`src/rtl/fir_mac_sequencer_if.sv`:
```
// rtl/fir_mac_sequencer_if.sv - sample, result and coefficient port bundle for fir_mac_sequencer
interface fir_mac_sequencer_if;
    logic signed [15:0] in_data;
    logic               in_valid;
    logic               in_ready;
    logic signed [15:0] out_data;
    logic               out_valid;
    logic               out_ready;
    logic               coef_we;
    logic [3:0]         coef_addr;
    logic signed [15:0] coef_data;
    logic               busy;

    modport slave (
        input  in_data, in_valid, out_ready, coef_we, coef_addr, coef_data,
        output in_ready, out_data, out_valid, busy
    );

    modport master (
        output in_data, in_valid, out_ready, coef_we, coef_addr, coef_data,
        input  in_ready, out_data, out_valid, busy
    );
endinterface

```
`src/rtl/fir_mac_sequencer.sv`:
```
// rtl/fir_mac_sequencer.sv - 20-tap symmetric FIR, one shared pre-adder/multiplier over 10 MAC cycles
module fir_mac_sequencer (
    input  logic              clk,
    input  logic              rst,
    fir_mac_sequencer_if.slave bus
);
    typedef enum logic [1:0] {IDLE, MAC, OUT} state_t;

    function automatic logic signed [15:0] coef_default(input int idx);
        case (idx)
            0:       return 16'hFFEB;
            1:       return 16'h0008;
            2:       return 16'h0022;
            3:       return 16'h004F;
            4:       return 16'h008F;
            5:       return 16'h00DC;
            6:       return 16'h012E;
            7:       return 16'h017A;
            8:       return 16'h01B5;
            default: return 16'h01D5;
        endcase
    endfunction

    state_t             state_q;
    logic signed [15:0] dl_q [20];
    logic signed [15:0] coef_q [10];
    logic [4:0]         wptr_q;
    logic [3:0]         k_q;
    logic signed [37:0] acc_q;
    logic signed [15:0] out_data_q;
    logic               out_valid_q;
    logic               in_ready_q;
    logic               busy_q;

    logic [4:0]         rd_a;
    logic [4:0]         rd_b;
    logic [4:0]         sum_b;
    logic signed [16:0] pre_add;
    logic signed [32:0] product;
    logic signed [37:0] acc_d;

    // wptr_q already points past the newest sample, so x[n-k] sits at wptr-1-k
    // and its partner x[n-19+k] sits at wptr+k, both modulo 20.
    always_comb begin
        rd_a    = (wptr_q > {1'b0, k_q}) ? (wptr_q - 5'd1 - {1'b0, k_q})
                                         : (wptr_q + 5'd19 - {1'b0, k_q});
        sum_b   = wptr_q + {1'b0, k_q};
        rd_b    = (sum_b >= 5'd20) ? (sum_b - 5'd20) : sum_b;
        pre_add = $signed({dl_q[rd_a][15], dl_q[rd_a]}) + $signed({dl_q[rd_b][15], dl_q[rd_b]});
        product = $signed({{16{pre_add[16]}}, pre_add}) * $signed({{17{coef_q[k_q][15]}}, coef_q[k_q]});
        acc_d   = acc_q + $signed({{5{product[32]}}, product});
    end

    always_ff @(posedge clk) begin
        if (rst) begin
            state_q     <= IDLE;
            for (int i = 0; i < 20; i++) dl_q[i] <= '0;
            for (int i = 0; i < 10; i++) coef_q[i] <= coef_default(i);
            wptr_q      <= '0;
            k_q         <= '0;
            acc_q       <= '0;
            out_data_q  <= '0;
            out_valid_q <= 1'b0;
            in_ready_q  <= 1'b1;
            busy_q      <= 1'b0;
        end else begin
            case (state_q)
                IDLE: begin
                    if (bus.coef_we && bus.coef_addr <= 4'd9)
                        coef_q[bus.coef_addr] <= bus.coef_data;
                    if (bus.in_valid) begin
                        dl_q[wptr_q] <= bus.in_data;
                        wptr_q       <= (wptr_q == 5'd19) ? 5'd0 : wptr_q + 5'd1;
                        acc_q        <= '0;
                        k_q          <= '0;
                        state_q      <= MAC;
                        in_ready_q   <= 1'b0;
                        busy_q       <= 1'b1;
                    end
                end
                MAC: begin
                    acc_q <= acc_d;
                    k_q   <= k_q + 4'd1;
                    if (k_q == 4'd9) begin
                        state_q     <= OUT;
                        out_valid_q <= 1'b1;
                        out_data_q  <= acc_d[27:12];
                    end
                end
                OUT: begin
                    if (bus.out_ready) begin
                        state_q     <= IDLE;
                        out_valid_q <= 1'b0;
                        in_ready_q  <= 1'b1;
                        busy_q      <= 1'b0;
                    end
                end
                default: state_q <= IDLE;
            endcase
        end
    end

    assign bus.in_ready  = in_ready_q;
    assign bus.busy      = busy_q;
    assign bus.out_valid = out_valid_q;
    assign bus.out_data  = out_data_q;
endmodule

```
`src/flat_wrapper.sv`:
```
// flat-port wrapper written by rule: the top's interface ports become plain ports
module fir_mac_sequencer_flat 
  (clk, rst, bus_in_data, bus_in_valid, bus_out_ready, bus_coef_we, bus_coef_addr, bus_coef_data, bus_in_ready, bus_out_data, bus_out_valid, bus_busy);
  fir_mac_sequencer_if bus_i ();
  input  logic clk;
  input  logic rst;
  input wire logic [$bits(bus_i.in_data)-1:0] bus_in_data;
  input wire logic [$bits(bus_i.in_valid)-1:0] bus_in_valid;
  input wire logic [$bits(bus_i.out_ready)-1:0] bus_out_ready;
  input wire logic [$bits(bus_i.coef_we)-1:0] bus_coef_we;
  input wire logic [$bits(bus_i.coef_addr)-1:0] bus_coef_addr;
  input wire logic [$bits(bus_i.coef_data)-1:0] bus_coef_data;
  output wire logic [$bits(bus_i.in_ready)-1:0] bus_in_ready;
  output wire logic [$bits(bus_i.out_data)-1:0] bus_out_data;
  output wire logic [$bits(bus_i.out_valid)-1:0] bus_out_valid;
  output wire logic [$bits(bus_i.busy)-1:0] bus_busy;
  assign bus_i.in_data = bus_in_data;
  assign bus_i.in_valid = bus_in_valid;
  assign bus_i.out_ready = bus_out_ready;
  assign bus_i.coef_we = bus_coef_we;
  assign bus_i.coef_addr = bus_coef_addr;
  assign bus_i.coef_data = bus_coef_data;
  assign bus_in_ready = bus_i.in_ready;
  assign bus_out_data = bus_i.out_data;
  assign bus_out_valid = bus_i.out_valid;
  assign bus_busy = bus_i.busy;
  fir_mac_sequencer u_core (.clk(clk), .rst(rst), .bus(bus_i));
endmodule
```
`config.mk`:
```
export PLATFORM = asap7
export DESIGN_NAME = fir_mac_sequencer_flat
export DESIGN_NICKNAME = d
export VERILOG_FILES = /design/src/rtl/fir_mac_sequencer_if.sv /design/src/rtl/fir_mac_sequencer.sv /design/src/flat_wrapper.sv
export SDC_FILE = /design/constraint.sdc
export NUM_CORES = 2
export LEC_CHECK = 0
export ABC_AREA = 1
export BUFFER_PORTS_ARGS = -buffer_cell BUFx2_ASAP7_75t_R
export CAP_MARGIN = 20
export CORE_UTILIZATION = 51
export CORNER = TC
export DETAILED_ROUTE_END_ITERATION = 10
export PLACE_DENSITY = 0.72
export SYNTH_ARGS = -nofsm -noshare
export SYNTH_HDL_FRONTEND = slang
export SYNTH_SLANG_ARGS = --single-unit
```
`constraint.sdc`:
```
# times in ps, capacitances in fF
create_clock -name clk -period 1390 [get_ports clk]
set_input_delay 278 -clock clk [delete_from_list [all_inputs] [get_ports clk]]
set_output_delay 278 -clock clk [all_outputs]
set_load 2 [all_outputs]
```
==> reports/metrics.cfg <==
[run_status]
status = finished with violations
failed_checks = negative setup slack

[detailed_routing]
drc_errors = 0
wire_per_inst_um = 2.75
ant_nets = 0
drt_iter0_drc = 1343
routed_wl_um = 18100
firstDrtPassIters = 6
viasPerCell = 8.27
via_count = 54700

[setup_path]
crit_slowest_cell = DFFHQNx1
cp-start-kind = register
cp_data_arrival_time_ps = 1508
critPathMaxFanout = 44
end_kind = register
cpPeakStageDelay_ps = 63
worstPathRequired_ps = 1467
crit_type = register to register

[timing]
hold_viol_final = 0
rsz0062_at_grt = yes
setup_slack_ps = -41.8
slew_violations = 0
finalSetupViolCount = 22
period_minus_slack_ps = 1432
slew_headroom = 0.0397
finalCritPeriodShare = 1.03
worst_clock_skew_ps = 15.5
max_freq_mhz = 698
worst_pin_slew_ps = 307

[floorplanning]
fp.dieW_um = 39.4
core_area_um2 = 1390
start_util = 0.513
die_height_um = 39.4
pin_count = 60
placementRows = 138
dieArea_um2 = 1550

[global_routing]
grt_pass1_vias = 47700
grt_max_degree = 97
grt_pass1_wl_um = 27200
grt_use_total = 0.137
overflow = 0

[cells_and_area]
num_antenna_cells = 0
syn_to_final_growth_pct = 5.30
nets = 6520
layout-drive-gt1-share = 0.216
num-fill-cells = 7189

[clock_network]
path_clk_slew_ps = 17
root_buffer = BUFx8
htree_levels = 2
clk_latency_ps = 108
numCtsBuffers = 41
cts_tree = done
clock_path_buffers = 3
cts.sinks = 734

[synth]
synthArstFlopShare = 0
synth_area_per_cell_um2 = 0.114
synth_cell_types = 45
synth-main-ff-cell = DFFHQNx1
yosys_warnings = 3
synthesis.area_um2 = 713
synth_area_leaders = DFFHQNx1 30%, AO21x1 12%, AO32x1 7.3%
synth_top_area_cell = DFFHQNx1
yosysSeqAreaShare = 0.300
synth_top_area_share = 0.300
ys_seq_elements = 734
netlist_instances = 6235
syn_nets = 6526

[placement]
place_congestion = 0.607
dp_hpwl_um = 12400
post-place-ws_ps = -55.8
io_buffers = 59

[job]
maxCapViolations = 0

[min_path]
hp-class = register to register

==> critical path: cells and delay by family (launching register included) <==
kind | cells | cell delay (ps)
buffers and inverters | 17 | 379
AOI/OAI and AO/OA | 13 | 272
and+or+nand+nor | 15 | 259
DFF | 1 | 63
xor gates and xnor gates | 2 | 65
adders and majority gates | 7 | 328
==> cell usage after synthesis (all sizes together), types with 27 or more instances <==
| master | number |
|---|---|
| AND2 | 264 |
| NOR2 | 493 |
| FA | 250 |
| XNOR2 | 31 |
| OR3 | 27 |
| XOR2 | 128 |
| INV | 1171 |
| AO32 | 447 |
| BUF | 474 |
| AND3 | 71 |
| DFFHQN | 734 |
| OAI21 | 132 |
| AOI21 | 213 |
| NAND2 | 373 |
| OA21 | 356 |
| AO21 | 971 |
==> registers in the layout, indices dropped and copies added, names as in the netlist, named ones only <==
register	cells
u_core.state_q	2
u_core.bus.in_ready	1
u_core.coef_q	160
u_core.bus.busy	1
u_core.acc_q	28
u_core.bus.out_data	16
u_core.bus.out_valid	1
u_core.k_q	4
u_core.wptr_q	5
u_core.dl_q	512
==> layout by cell type, fill, tap and decap left out, types with 70 or more instances in the layout <==
cell type	Yosys	routed
FAx1	250	250
INVx1	1164	1148
BUFx3	17	276
AO32x1	447	447
BUFx2	448	70
AO21x1	971	969
NOR2x1	491	485
NAND2x1	369	363
OA21x2	356	356
AOI21x1	213	213
OAI21x1	132	132
AND2x2	263	253
XOR2x2	127	127
DFFHQNx1	734	733
==> kinds of logic (layout without fill, tap and decap cells) <==
kind of cell / Yosys count / after routing / share of synthesized area
AO/OA/AOI/OAI: 2179 / 2179 / 0.312
XOR/XNOR: 159 / 159 / 0.0358
adder cells (fa/ha/maj): 255 / 255 / 0.0725
buffers and inverters: 1645 / 1672 / 0.122
flip-flops: 734 / 734 / 0.300
AND/OR/NAND/NOR: 1263 / 1263 / 0.158
==> cell type report <==
cell class | instances | area (µm²) | area share
clock buffer | 70 | 17.3 | 0.0230
clock inverter | 6 | 0.977 | 0.00130
inverter | 1171 | 51.8 | 0.0691
multi-input combinational | 3856 | 413 | 0.551
sequential | 734 | 214 | 0.285
tap | 346 | 10.1 | 0.0134
timing repair buffer | 425 | 42.9 | 0.0572
==> metal layers <==
metal  wire (µm)  track usage
M2          6310        0.333
M3          8780        0.279
M4          2650       0.0324
M5           404       0.0210
M6             0            0
M7             0            0
==> final timing paths <==
kind,to,start,slack (ps),depth (start not counted)
setup reg to reg,u_core.acc_q[21],u_core.wptr_q[0],-42,54
setup / recovery,u_core.acc_q[21],u_core.wptr_q[0],-42,54
hold reg to reg,u_core.coef_q[3][3],u_core.coef_q[3][3],52,1
hold / removal,u_core.coef_q[3][3],u_core.coef_q[3][3],52,1
==> timing repair <==
item,4_1_cts,5_1_grt
setup endpoints to repair,25,32
cloned,2,2
gates resized for setup,38,33
setup buffers,39,25
pin swaps,64,97
hold buffers,0,0
==> metrics by stage <==
step	TNS, ps	utilization	cells	cell area [µm²]	hold slack (ps)
6_report	-598	0.540	6608	750	51.8
5_1_grt	-1590	0.540	6608	750	54.4
4_1_cts	-203	0.537	6578	746	52.0
3_5_place_dp	-835	0.519	6461	722	52.1
3_3_place_gp	-518	0.519	6460	722	51.4
2_1_floorplan	-1882	-	6235	714	50.3
Power is not shown: default switching activity piles up to over one toggle a cycle in this logic, so the estimate is an artifact.
